$ cat src/rtl/wb_reg_frontend.sv
// Wishbone slave register front end for the I2C multi-bus controller.
// Decodes CSR/DPR/CMDR/FSMR accesses, forwards accepted commands to the
// byte-level I2C FSM over a valid/ready handshake, collects completion
// status and drives a level interrupt.
//
// Ports:
//   clk_i, rst_i (async, active low)
//   cyc_i/stb_i/we_i/adr_i/dat_i/dat_o/ack_o : Wishbone slave, 1-cycle ack
//   irq_o                                     : level interrupt
//   cmd_valid_o/cmd_ready_i/cmd_o/tx_data_o   : command to byte FSM
//   rsp_valid_i/rsp_code_i/rx_data_i          : completion from byte FSM
//   bus_busy_i, bus_captured_i, fsm_state_i   : status for CSR/FSMR reads
module wb_reg_frontend #(
  parameter int ADDR_WIDTH = 2,
  parameter int DATA_WIDTH = 8,
  parameter int NUM_BUSES  = 16
) (
  input  logic                  clk_i,
  input  logic                  rst_i,
  input  logic                  cyc_i,
  input  logic                  stb_i,
  input  logic                  we_i,
  input  logic [ADDR_WIDTH-1:0] adr_i,
  input  logic [DATA_WIDTH-1:0] dat_i,
  output logic [DATA_WIDTH-1:0] dat_o,
  output logic                  ack_o,
  output logic                  irq_o,
  output logic                  cmd_valid_o,
  input  logic                  cmd_ready_i,
  output logic [2:0]            cmd_o,
  output logic [7:0]            tx_data_o,
  input  logic                  rsp_valid_i,
  input  logic [1:0]            rsp_code_i,
  input  logic [7:0]            rx_data_i,
  input  logic                  bus_busy_i,
  input  logic                  bus_captured_i,
  input  logic [7:0]            fsm_state_i
);

  typedef enum logic [1:0] {REG_CSR, REG_DPR, REG_CMDR, REG_FSMR} reg_e;
  typedef enum logic [2:0] {
    CMD_WAIT, CMD_WRITE, CMD_READ_ACK, CMD_READ_NAK,
    CMD_START, CMD_STOP, CMD_SET_BUS, CMD_INVALID
  } cmd_e;

  localparam logic [8:0] NB = 9'(NUM_BUSES);

  logic                  ack_q, ack_d;
  logic [DATA_WIDTH-1:0] dat_q, dat_d;
  logic                  e_q, e_d, ie_q, ie_d;
  logic [3:0]            bus_id_q, bus_id_d;
  logic [7:0]            dpr_q, dpr_d, rx_q, rx_d, tx_q, tx_d;
  logic [3:0]            stat_q, stat_d;     // {DON, NAK, AL, ERR}
  cmd_e                  last_cmd_q, last_cmd_d;
  logic                  busy_q, busy_d;
  logic                  cmd_valid_q, cmd_valid_d;
  logic                  irq_q, irq_d;

  logic acc, rd, wr;
  reg_e sel;
  cmd_e wcmd;

  always_comb begin
    acc  = cyc_i & stb_i & ~ack_q;
    rd   = acc & ~we_i;
    wr   = acc & we_i;
    sel  = reg_e'(adr_i[1:0]);
    wcmd = cmd_e'(dat_i[2:0]);

    ack_d       = acc;
    dat_d       = '0;
    e_d         = e_q;
    ie_d        = ie_q;
    bus_id_d    = bus_id_q;
    dpr_d       = dpr_q;
    rx_d        = rx_q;
    tx_d        = tx_q;
    stat_d      = stat_q;
    last_cmd_d  = last_cmd_q;
    busy_d      = busy_q;
    cmd_valid_d = cmd_valid_q;
    irq_d       = irq_q;

    // Read data reflects register contents before this edge's updates.
    if (rd) begin
      unique case (sel)
        REG_CSR:  dat_d = DATA_WIDTH'({e_q, ie_q, bus_busy_i, bus_captured_i, bus_id_q});
        REG_DPR:  dat_d = DATA_WIDTH'(rx_q);
        REG_CMDR: dat_d = DATA_WIDTH'({stat_q, 1'b0, last_cmd_q});
        REG_FSMR: dat_d = DATA_WIDTH'(fsm_state_i);
      endcase
    end

    if (cmd_valid_q && cmd_ready_i) cmd_valid_d = 1'b0;

    // Clear-on-read is applied before completion so a same-cycle set wins.
    if (rd && sel == REG_CMDR) irq_d = 1'b0;

    if (rsp_valid_i && busy_q) begin
      busy_d      = 1'b0;
      cmd_valid_d = 1'b0;
      stat_d      = 4'b1000 >> rsp_code_i;
      if (last_cmd_q == CMD_READ_ACK || last_cmd_q == CMD_READ_NAK) rx_d = rx_data_i;
      if (last_cmd_q == CMD_SET_BUS && rsp_code_i == 2'b00) bus_id_d = tx_q[3:0];
      if (ie_q) irq_d = 1'b1;
    end

    // Register writes come last so a disable overrides a same-cycle completion.
    if (wr) begin
      unique case (sel)
        REG_CSR: begin
          if (dat_i[7]) begin
            e_d  = 1'b1;
            ie_d = dat_i[6];
          end else begin
            e_d         = 1'b0;
            ie_d        = dat_i[6];
            cmd_valid_d = 1'b0;
            busy_d      = 1'b0;
            irq_d       = 1'b0;
            stat_d      = 4'b1000;
            last_cmd_d  = CMD_WAIT;
            dpr_d       = '0;
            rx_d        = '0;
            tx_d        = '0;
            bus_id_d    = '0;
          end
        end
        REG_DPR: dpr_d = dat_i[7:0];
        REG_CMDR: begin
          if (e_q && !busy_q) begin
            last_cmd_d = wcmd;
            if (wcmd == CMD_INVALID || (wcmd == CMD_SET_BUS && {1'b0, dpr_q} >= NB)) begin
              stat_d = 4'b0001;
              if (ie_q) irq_d = 1'b1;
            end else begin
              stat_d      = '0;
              busy_d      = 1'b1;
              cmd_valid_d = 1'b1;
              tx_d        = dpr_q;
            end
          end
        end
        REG_FSMR: ;
      endcase
    end
  end

  always_ff @(posedge clk_i or negedge rst_i) begin
    if (!rst_i) begin
      ack_q       <= 1'b0;
      dat_q       <= '0;
      e_q         <= 1'b0;
      ie_q        <= 1'b0;
      bus_id_q    <= '0;
      dpr_q       <= '0;
      rx_q        <= '0;
      tx_q        <= '0;
      stat_q      <= 4'b1000;
      last_cmd_q  <= CMD_WAIT;
      busy_q      <= 1'b0;
      cmd_valid_q <= 1'b0;
      irq_q       <= 1'b0;
    end else begin
      ack_q       <= ack_d;
      dat_q       <= dat_d;
      e_q         <= e_d;
      ie_q        <= ie_d;
      bus_id_q    <= bus_id_d;
      dpr_q       <= dpr_d;
      rx_q        <= rx_d;
      tx_q        <= tx_d;
      stat_q      <= stat_d;
      last_cmd_q  <= last_cmd_d;
      busy_q      <= busy_d;
      cmd_valid_q <= cmd_valid_d;
      irq_q       <= irq_d;
    end
  end

  assign ack_o       = ack_q;
  assign dat_o       = dat_q;
  assign irq_o       = irq_q;
  assign cmd_valid_o = cmd_valid_q;
  assign cmd_o       = last_cmd_q;
  assign tx_data_o   = tx_q;

endmodule

$ cat config.mk
export PLATFORM = asap7
export DESIGN_NAME = wb_reg_frontend
export DESIGN_NICKNAME = d
export VERILOG_FILES = /design/src/rtl/wb_reg_frontend.sv
export SDC_FILE = /design/constraint.sdc
export NUM_CORES = 1
export LEC_CHECK = 0
export ABC_CLOCK_PERIOD_IN_PS = 710
export BUFFER_PORTS_ARGS = -buffer_cell BUFx4_ASAP7_75t_R
export CAP_MARGIN = 20
export CORE_MARGIN = 2
export CORE_UTILIZATION = 30
export CORNER = TC
export DETAILED_ROUTE_END_ITERATION = 16
export GPL_TIMING_DRIVEN = 0
export PLACE_DENSITY = 0.61
export SLEW_MARGIN = 25
export SYNTH_ARGS = -nofsm -noshare
export SYNTH_HDL_FRONTEND = slang
export SYNTH_SLANG_ARGS = --single-unit
$ cat constraint.sdc
# times in ps, capacitances in fF
create_clock -name clk_i -period 710 [get_ports clk_i]
set_input_delay 35.5 -clock clk_i [delete_from_list [all_inputs] [get_ports clk_i]]
set_output_delay 35.5 -clock clk_i [all_outputs]
set_load 1 [all_outputs]
# Word level (Yosys, flattened, before mapping)
# Cells that the tools add are included.
# word_totals
ff_bits	49
wordCells	98
# classes
n_lt_le_gt_ge	1
eq_ne	11
shift	1
n_mux	49
bitwise_logic	6
reduce_logical	17
# ops
op	n
8-bit 2-to-1 mux	9
4-bit 2-to-1 mux	9
8-bit one-hot mux with 2 select lines	2
8-bit one-hot mux with 4 select lines	1
1-bit 2-to-1 mux	21
3-bit == test (second input constant)	3
8-bit by 5-bit greater-or-equal comparator with 1-bit output (second input constant)	1
4-bit one-hot mux with 2 select lines	1
3-bit by 2-bit == test with 1-bit output (second input constant)	2
1-bit logical AND	6
3-bit 2-to-1 mux	2
1-bit one-hot mux with 2 select lines	3
3-bit one-hot mux with 2 select lines	1
5-bit AND reduction	1
1-bit AND	4
2-bit == test (second input constant)	2
2-bit logical NOT	2
2-bit inequality test (second input constant)	2
4-bit AND reduction	1
2-bit nonzero test	2
4-bit by 2-bit >> shifter with 4-bit output (first input constant)	1
3-bit AND reduction	1
2-bit by 1-bit == test with 1-bit output (second input constant)	1
1-bit logical OR	2
4 further kinds	5

# Logic depth before layout (Yosys ltp)
# Gate-level depths: netlist of the first run.
# depth
word_depth	12
depth_mapped	6

# Least setup slack after synthesis of the first run
# OpenSTA, ideal clock, no wires.
# synth_path
kind	register -> register
from	reg ack_q (netlist: ack_o)
to	reg tx_q[0] (netlist: tx_data_o[0])
setup_time_ps	27.5
arrival_time_ps	208.3
required_ps	682.5
slack_ps	474.2
stages_incl_launch_ff	7
path_buffers	1
cell_sequence	DFFASRHQNx1 NAND3x2 INVx4 NAND2x1 AOI211x1 BUFx2 OAI22x1
# synth_between
elab_chain_cells	4
# synth_rtl
element	line	text
from (decl)	48	logic ack_q, ack_d;
from (signal assigned)	165	ack_q <= ack_d;
1-bit inverter	64	acc = cyc_i & stb_i & ~ack_q;
1-bit AND	64	
named net acc	59	logic acc, rd, wr;
1-bit AND	66	wr = acc & we_i;
5-bit AND reduction (no line)	n/a	
to (signal assigned)	172	tx_q <= tx_d;
to (decl)	52	logic [7:0] dpr_q, dpr_d, rx_q, rx_d, tx_q, tx_d;
# The timed path passes the listed nets, and every way through them passes these cells.
# A chain may end at the register's enable or synchronous reset.

# Worst setup path in the final report of the first run
# layout_path
from	reg ack_q (netlist: ack_o)
to	reg tx_q[4] (netlist: tx_data_o[4])
# Same word-level chain as after synthesis.

==> impl_metrics.ini, run 1 <==
[outcome]
status = completed

[cts]
clk_pin_slew_ps = 27
cts_tree = done
clkSinkCount = 49
cts_setup_buffers = 0
cts_max_level = 2
clockRootBuffer = BUFx4
clk_path_buf_depth = 2
numCtsBuffers = 5
clk_latency_ps = 58

[logic_synthesis]
synth_warnings = 1
synth_async_sr_flop_share = 1.00
netlist_instances = 263
ys_seq_elements = 49
synth_cell_types = 30
yosys_most_used_dff = DFFASRHQNx1
netlist_area_um2 = 37.9
synth.yosys.seq_area_share = 0.491
synth.area.top_cells = DFFASRHQNx1 49%, AO21x1 7.2%, OA211x2 6.8%
yosysTopAreaCell = DFFASRHQNx1
synth.avg_cell_area_um2 = 0.144
synth_top_area_share = 0.491

[sta]
slew_viol_final = 0
period_needed_ps = 254
finalSetupTns_ps = 0
finClkSkew_ps = 3.43
rsz0062_at_grt = false
clock.fmax_mhz = 3940
slew-limit-headroom = 0.637
finalHoldViolCount = 0
setup_viol = 0
finalCritPeriodShare = 0.357
worst_pin_slew_ps = 116

[placed_design]
gp_congestion = 0.562
port_buffers = 57
dp_hpwl_um = 715

[setup_path]
arrival_ps = 293
cp-end-kind = register
cp_max_fo = 8
regToRegSetupSlack_ps = 456
startpoint_type = register
crit_type = register to register
worstPathRequired_ps = 749

[die]
die_x_um = 15.2
coreArea_um2 = 124
start_util = 0.306
io_pins = 59
die_h_um = 15.2
dieArea_um2 = 232
row_count = 41

[route]
wire_per_inst_um = 1.96
vias = 2773
dr.first_iter.drc_count = 131
ant_nets = 0
wl_um = 903
wl_m3_um = 411
wl_m2_um = 341
drtPass1Iterations = 3
wl_m4_um = 87
avgViaCountPerCell = 6.02
post-route-drc-count = 0

[cells_and_area]
nNetsFinal = 416
final_util = 0.398
antenna-diode-count = 0
area_delta_synth_final_pct = 30.1
drive_gt1_frac = 0.356

[hold_path]
hold_path_class = input port to register

[pwr]
p_sw_frac = 0.318
clkPwrFrac = 0.221
p_seq_frac = 0.474
comb_power_share = 0.305
p_int_mw = 0.137
p_switching_mw = 0.0637
ir_drop_uv = 1760
power_leakage_nw = 34.7
power_density_nw_per_um2 = 4070

[global_route]
grt_pass1_vias = 2676
grt_max_degree = 50
globalRouteTotalUtil = 0.0484
grt-ovfl-total = 0
grt_first_pass_wirelength_mm = 1.41

[flow_run]
cap_violations = 0
per-layer routing:
| metal | vias up | track usage | part of all wire |
|---|---|---|---|
| M1 | 1068 | - | - |
| M2 | 1518 | 0.103 | 0.38 |
| M3 | 145 | 0.0919 | 0.46 |
| M4 | 42 | 0.0200 | 0.096 |
| M5 | 0 | 0.0238 | 0.071 |
| M6 | 0 | 0 | 0 |
| M7 | - | 0 | 0 |
synthesized netlist by cell type, types with 2 or more instances:
library cell / number
OR3x1: 5
BUFx2: 7
OA21x2: 10
OAI22x1: 8
BUFx3: 5
AO21x1: 31
NOR2x1: 23
NAND2x1: 19
OR4x1: 7
INVx2: 2
AND2x2: 13
DFFASRHQNx1: 49
OAI21x1: 2
BUFx6f: 2
AND3x1: 6
OA211x2: 22
INVx1: 36
AND4x1: 2
OR5x1: 3
area by class of cell:
class                           count  area, um^2
Clock buffer                        6       0.714
Sequential cell                    49        18.6
Tie cell                           49        2.14
Inverter                           39        1.78
Fill cell                         668        74.5
Buffer                             14        1.24
Tap cell                           82        2.39
Clock inverter                      1      0.0729
Timing Repair Buffer               61        6.11
Multi-Input combinational cell    160        16.2
final timing paths:
kind,depth (start not counted),to,start
min reg2reg,1,tx_data_o[3],tx_data_o[3]
max,6,tx_data_o[4],ack_o
max in group asynchronous,2,stat_q[3],rst_i
min,2,dpr_q[1],dat_i[1]
max reg2reg,6,tx_data_o[4],ack_o
min in group asynchronous,2,tx_data_o[4],rst_i
registers in the layout, summed over array words and instances, names as in the netlist, 3 cells and up:
name       cells
dat_o          8
tx_data_o      8
dpr_q          8
rx_q           8
cmd_o          3
stat_q         4
bus_id_q       4
timing repair:
action | CTS | global route
hold endpoints to repair | 27 | 3
resized for setup | 0 | 0
endpoints found under the setup margin | 0 | 0
hold buffers | 1 | 3
metrics by stage:
step	area [um^2]	power, mW	worst slack, ps	instances	hold WS [ps]
3_5_place_dp	48.2	0.158	459	450	57.9
2_1_floorplan	39.9	0.135	474	311	8.83
3_3_place_gp	48.2	0.158	458	450	57.3
6_report	49.2	0.200	456	461	3.65
5_1_grt	49.2	0.209	442	461	1.52
4_1_cts	49.0	0.202	457	458	0.484
worst max-delay path, cell delays in order (launching register included):
cell and delay [ps]:
DFFASRHQNx1 78, NAND3x2 35, INVx4 12, NAND2x1 28, AOI211x1 19, BUFx2 41, OAI22x1 20
logic make-up (layout without fill, tap and decap cells):
logic type,after synthesis,in the layout,share of synthesized area
flip-flops,49,49,0.491
AND/OR/NAND/NOR,83,83,0.207
other,1,49,0.00116
buffers and inverters,53,121,0.0797
AO/OA/AOI/OAI,77,77,0.221
power by group through the flow:
stage	Sequential (mW)	Combinational [mW]	Clock, mW
global route	0.0959	0.0650	0.0476
floorplan	0.0956	0.0398	0
detailed placement	0.0972	0.0612	0
finish	0.0950	0.0612	0.0443
global placement	0.0970	0.0607	0
CTS	0.0951	0.0615	0.0453
placed cells by master, fill, tap and decap left out, drive strengths merged:
master     netlist  layout
AND2            13      13
AND3             6       6
AND4             3       3
AO21            31      31
AO22             1       1
AOI211           1       1
AOI22            1       1
BUF             14      81
DFFASRHQN       49      49
INV             39      40
NAND2           19      19
NAND3            2       2
NOR2            24      24
OA21            10      10
OA211           22      22
OA31             1       1
OAI21            2       2
OAI22            8       8
OR2              1       1
OR3              5       5
OR4              7       7
OR5              3       3
TIEHI            1      49
Note: power is estimated with default switching activity, not from simulation.
==> run 2: changes to the inputs <==
--- a/config.mk
+++ b/config.mk
@@ -5,7 +5,7 @@
 export SDC_FILE = /design/constraint.sdc
 export NUM_CORES = 1
 export LEC_CHECK = 0
-export ABC_CLOCK_PERIOD_IN_PS = 710
+export ABC_CLOCK_PERIOD_IN_PS = 265
 export BUFFER_PORTS_ARGS = -buffer_cell BUFx4_ASAP7_75t_R
 export CAP_MARGIN = 20
 export CORE_MARGIN = 2
==> constraint.sdc (replaced) <==
# times in ps, capacitances in fF
create_clock -name clk_i -period 265 [get_ports clk_i]
set_input_delay 13.25 -clock clk_i [delete_from_list [all_inputs] [get_ports clk_i]]
set_output_delay 13.25 -clock clk_i [all_outputs]
set_load 1 [all_outputs]
==> impl_metrics.ini, run 2 (synthesis gave the netlist of run 1 again) <==
[outcome]
status = completed

[cells_and_area]
antenna-diode-count = 0
fillers = 670
layout_common_cells = 62 x BUFx4, 49 x DFFASRHQNx1, 49 x TIEHIx1
drive_gt1_frac = 0.400
layout_commonest_cell = BUFx4
area_delta_synth_final_pct = 35.5
nNetsFinal = 444

[cts]
clk_path_buf_depth = 2
clk_latency_ps = 58
clk_pin_slew_ps = 26
cts_tree = done
clkSinkCount = 49
cts_setup_buffers = 0
cts_max_level = 2
clockRootBuffer = BUFx4
numCtsBuffers = 5

[die]
io_pins = 59
row_count = 41
die_x_um = 15.2
start_util = 0.306
dieArea_um2 = 232
coreArea_um2 = 124
die_h_um = 15.2

[sta]
slew_viol_final = 0
worst_pin_slew_ps = 211
rsz0062_at_grt = false
setup_viol = 0
finalHoldViolCount = 0
hold_ws_ps = 2.01
finalSetupTns_ps = 0
period_needed_ps = 251
finalCritPeriodShare = 0.949
slew-limit-headroom = 0.342
clock.fmax_mhz = 3980
finClkSkew_ps = 3.68

[setup_path]
cp_cell_sequence = NAND3x2, OR5x1, BUFx6f, OA211x2
startpoint_type = register
arrival_ps = 305
slowest_delay_ps = 77
path_buf_inv = 1
worstPathRequired_ps = 318
crit_family = simple AND/OR/NAND/NOR gates
cp_max_fo = 10
cp_slowest_cell = DFFASRHQNx1
cp-end-kind = register
crit_type = register to register

[pwr]
p_switching_mw = 0.173
ir_drop_uv = 4760
comb_power_share = 0.315
p_int_mw = 0.372
power_density_nw_per_um2 = 10600
p_seq_frac = 0.467
p_sw_frac = 0.318
power_leakage_nw = 36.7
clkPwrFrac = 0.218
total_power_mw = 0.545

[route]
vias = 2921
post-route-drc-count = 0
wl_m3_um = 434
wl_um = 931
ant_nets = 0
wl_m2_um = 354
drtPass1Iterations = 3
dr.first_iter.drc_count = 106
wl_m4_um = 83
avgViaCountPerCell = 5.97
wire_per_inst_um = 1.90

[global_route]
grt-ovfl-total = 0
grt_first_pass_wirelength_mm = 1.46
globalRouteTotalUtil = 0.0497
grt_pass1_vias = 2805
grt_max_degree = 49

[placed_design]
port_buffers = 57
gp_congestion = 0.562
dp_hpwl_um = 715

[hold_path]
hold_path_class = input port to register

[flow_run]
cap_violations = 0
==> run 2: cell types whose count changed in the layout (fill, tap and decap cells not counted), sizes merged <==
| cell | delta |
|---|---|
| BUF | +28 |
==> run 2: path summary, 6_finish.rpt <==
| kind | start | slack [ps] | endpoint | depth (start not counted) |
|---|---|---|---|---|
| max in group asynchronous | rst_i | 158 | stat_q[0] | 5 |
| max | ack_o | 14 | rx_q[3] | 4 |
| min | rsp_code_i[0] | 2 | stat_q[1] | 4 |
| min reg2reg | tx_data_o[5] | 57 | tx_data_o[5] | 1 |
| min in group asynchronous | rst_i | 13 | stat_q[3] | 5 |
| max reg2reg | ack_o | 14 | rx_q[3] | 4 |
==> run 2: per-stage QoR <==
stage,utilization,setup WS (ps),instance area (um^2),cells
2_1_floorplan,-,29.2,39.9,311
3_3_place_gp,0.389,13.4,48.2,450
3_5_place_dp,0.389,13.9,48.2,450
4_1_cts,0.414,11.6,51.3,489
5_1_grt,0.415,5.32,51.3,489
6_report,0.415,13.6,51.3,489
==> run 2: what timing repair did <==
item,CTS,global route
hold endpoints to repair,72,0
setup endpoints to repair,0,8
hold buffers,32,0
gates resized for setup,0,1
==> run 2: area by class of cell <==
class | instances | area [um^2] | area share
tie cells | 49 | 2.14 | 0.0418
multi-input cells | 160 | 16.2 | 0.316
clock inverters | 1 | 0.0729 | 0.00142
plain buffers | 14 | 1.25 | 0.0244
flip-flops and latches | 49 | 18.6 | 0.362
well taps | 82 | 2.39 | 0.0466
clock buffers | 6 | 0.714 | 0.0139
repair buffers | 89 | 8.15 | 0.159
inverters | 39 | 1.78 | 0.0347
==> run 2: power by group through the flow <==
stage	sequential [mW]	combinational [mW]	clock, mW
6_report	0.255	0.172	0.119
5_1_grt	0.257	0.182	0.127
4_1_cts	0.255	0.172	0.121
3_5_place_dp	0.260	0.164	0
3_3_place_gp	0.260	0.163	0
2_1_floorplan	0.256	0.107	0
==> run 2: per-layer routing <==
metal	share of wire	vias to the layer above	track usage
M7	0	-	0
M6	0	0	0
M5	0.062	0	0.0217
M4	0.089	41	0.0191
M3	0.47	152	0.0970
M2	0.38	1604	0.106
M1	-	1124	-
==> run 2: worst reg2reg max path, stage by stage, from the launching register on <==
cell	delay, ps
DFFASRHQNx1	77
NAND3x2	21
OR5x1	74
BUFx6f	36
OA211x2	39
==> run 3: changes to the inputs <==
--- a/config.mk
+++ b/config.mk
@@ -8,12 +8,14 @@
 export ABC_CLOCK_PERIOD_IN_PS = 265
 export BUFFER_PORTS_ARGS = -buffer_cell BUFx4_ASAP7_75t_R
 export CAP_MARGIN = 20
+export CELL_PAD_IN_SITES_DETAIL_PLACEMENT = 1
+export CELL_PAD_IN_SITES_GLOBAL_PLACEMENT = 1
 export CORE_MARGIN = 2
 export CORE_UTILIZATION = 30
 export CORNER = TC
 export DETAILED_ROUTE_END_ITERATION = 16
 export GPL_TIMING_DRIVEN = 0
-export PLACE_DENSITY = 0.61
+export PLACE_DENSITY = 0.71
 export SLEW_MARGIN = 25
 export SYNTH_ARGS = -nofsm -noshare
 export SYNTH_HDL_FRONTEND = slang
==> impl_metrics.ini, run 3 (synthesis gave the netlist of run 1 again) <==
[setup_path]
cp-end-kind = register
worstPathRequired_ps = 305
crit_type = register to register
cp_cell_sequence = NAND3x2, INVx4, NAND2x1, AOI211x1, BUFx2, OAI22x1
startpoint_type = register
arrival_ps = 292
slowest_delay_ps = 78
cp_slowest_cell = DFFASRHQNx1
cp_max_fo = 8

[cells_and_area]
area_delta_synth_final_pct = 35.8
layout_common_cells = 62 x BUFx4, 49 x DFFASRHQNx1, 49 x TIEHIx1
nNetsFinal = 445
fillers = 795
drive_gt1_frac = 0.403
layout_commonest_cell = BUFx4
antenna-diode-count = 0

[sta]
period_needed_ps = 252
slew-limit-headroom = 0.332
hold_ws_ps = 3.91
clock.fmax_mhz = 3970
finalHoldViolCount = 0
slew_viol_final = 0
rsz0062_at_grt = false
finalCritPeriodShare = 0.950
worst_pin_slew_ps = 214
setup_viol = 0
finalSetupTns_ps = 0
final.setup.worst_slack_ps = 13.2
finClkSkew_ps = 4.12

[pwr]
power_density_nw_per_um2 = 10700
power_leakage_nw = 36.7
ir_drop_uv = 4350
total_power_mw = 0.548

[placed_design]
dp_hpwl_um = 730
port_buffers = 57
gp_congestion = 0.558
dpl_worst_slack_ps = 14.1

[die]
start_util = 0.306
die_x_um = 15.2
io_pins = 59
coreArea_um2 = 124
die_h_um = 15.2
row_count = 41
dieArea_um2 = 232

[global_route]
globalRouteTotalUtil = 0.0514
grt_first_pass_wirelength_mm = 1.51
grt-ovfl-total = 0
grt_pass1_vias = 2921
grt_max_degree = 49

[route]
vias = 2947
drtPass1Iterations = 4
wl_m2_um = 349
wire_per_inst_um = 1.97
post-route-drc-count = 0
routed.top_layer = M5
wl_m3_um = 484
avgViaCountPerCell = 6.00
wl_um = 965
dr.first_iter.drc_count = 80
wl_m4_um = 64
ant_nets = 0

[cts]
numCtsBuffers = 5
cts_tree = done
clockRootBuffer = BUFx4
clkSinkCount = 49
clk_path_buf_depth = 2
cts_setup_buffers = 0
clk_latency_ps = 59
cts_max_level = 2
clk_pin_slew_ps = 27

[hold_path]
hold_path_class = input port to register

[outcome]
status = completed

[flow_run]
cap_violations = 0
run 3: changes by cell type in the layout (fill, tap and decap cells not counted), sizes merged:
cell	delta
BUF	+2
run 3: cell type report:
type / instances / area (um^2) / share of cell area
plain buffers: 14 / 1.24 / 0.0241
clock buffers: 7 / 0.758 / 0.0148
clock inverters: 1 / 0.0729 / 0.00142
inverters: 39 / 1.78 / 0.0346
multi-input cells: 160 / 16.2 / 0.315
flip-flops and latches: 49 / 18.6 / 0.361
well taps: 82 / 2.39 / 0.0465
tie cells: 49 / 2.14 / 0.0417
repair buffers: 90 / 8.22 / 0.160
run 3: routing by layer:
metal | up-vias | track usage
M1 | 1127 | -
M5 | 0 | 0.0249
M2 | 1635 | 0.104
M4 | 48 | 0.0150
M3 | 137 | 0.107
M6 | 0 | 0
M7 | - | 0
run 3: final timing paths:
path	start	to	slack, ps	cells after the start
setup reg to reg	ack_o	tx_data_o[4]	13	6
hold / removal	rsp_code_i[1]	stat_q[3]	4	4
hold reg to reg	dpr_q[0]	tx_data_o[0]	53	1
min in group asynchronous	rst_i	stat_q[3]	13	5
setup / recovery	ack_o	tx_data_o[4]	13	6
max in group asynchronous	rst_i	irq_o	158	5
run 3: where the power goes:
part / total (mW) / switching (mW) / internal (mW)
registers: 0.254 / 0.0337 / 0.221
clock network: 0.121 / 0.0691 / 0.0522
logic: 0.172 / 0.0723 / 0.0996
total: 0.548 / 0.175 / 0.372
run 3: what timing repair did:
| action | in CTS | in global routing |
|---|---|---|
| gates resized for setup | 0 | 0 |
| hold buffers | 32 | 1 |
| endpoints found under the hold margin | 72 | 1 |
run 3: through the flow:
step | std cells | utilization | instance area (um^2)
2_1_floorplan | 311 | - | 39.9
3_3_place_gp | 450 | 0.389 | 48.2
3_5_place_dp | 450 | 0.389 | 48.2
4_1_cts | 490 | 0.415 | 51.3
5_1_grt | 491 | 0.415 | 51.4
6_report | 491 | 0.415 | 51.4
run 3: worst max-delay path, delay by kind of cell, from the launching register on:
family                 cells  cell delay [ps]
DFF                        1               78
and+or+nand+nor            2               63
buffers and inverters      2               52
AOI/OAI and AO/OA          2               38
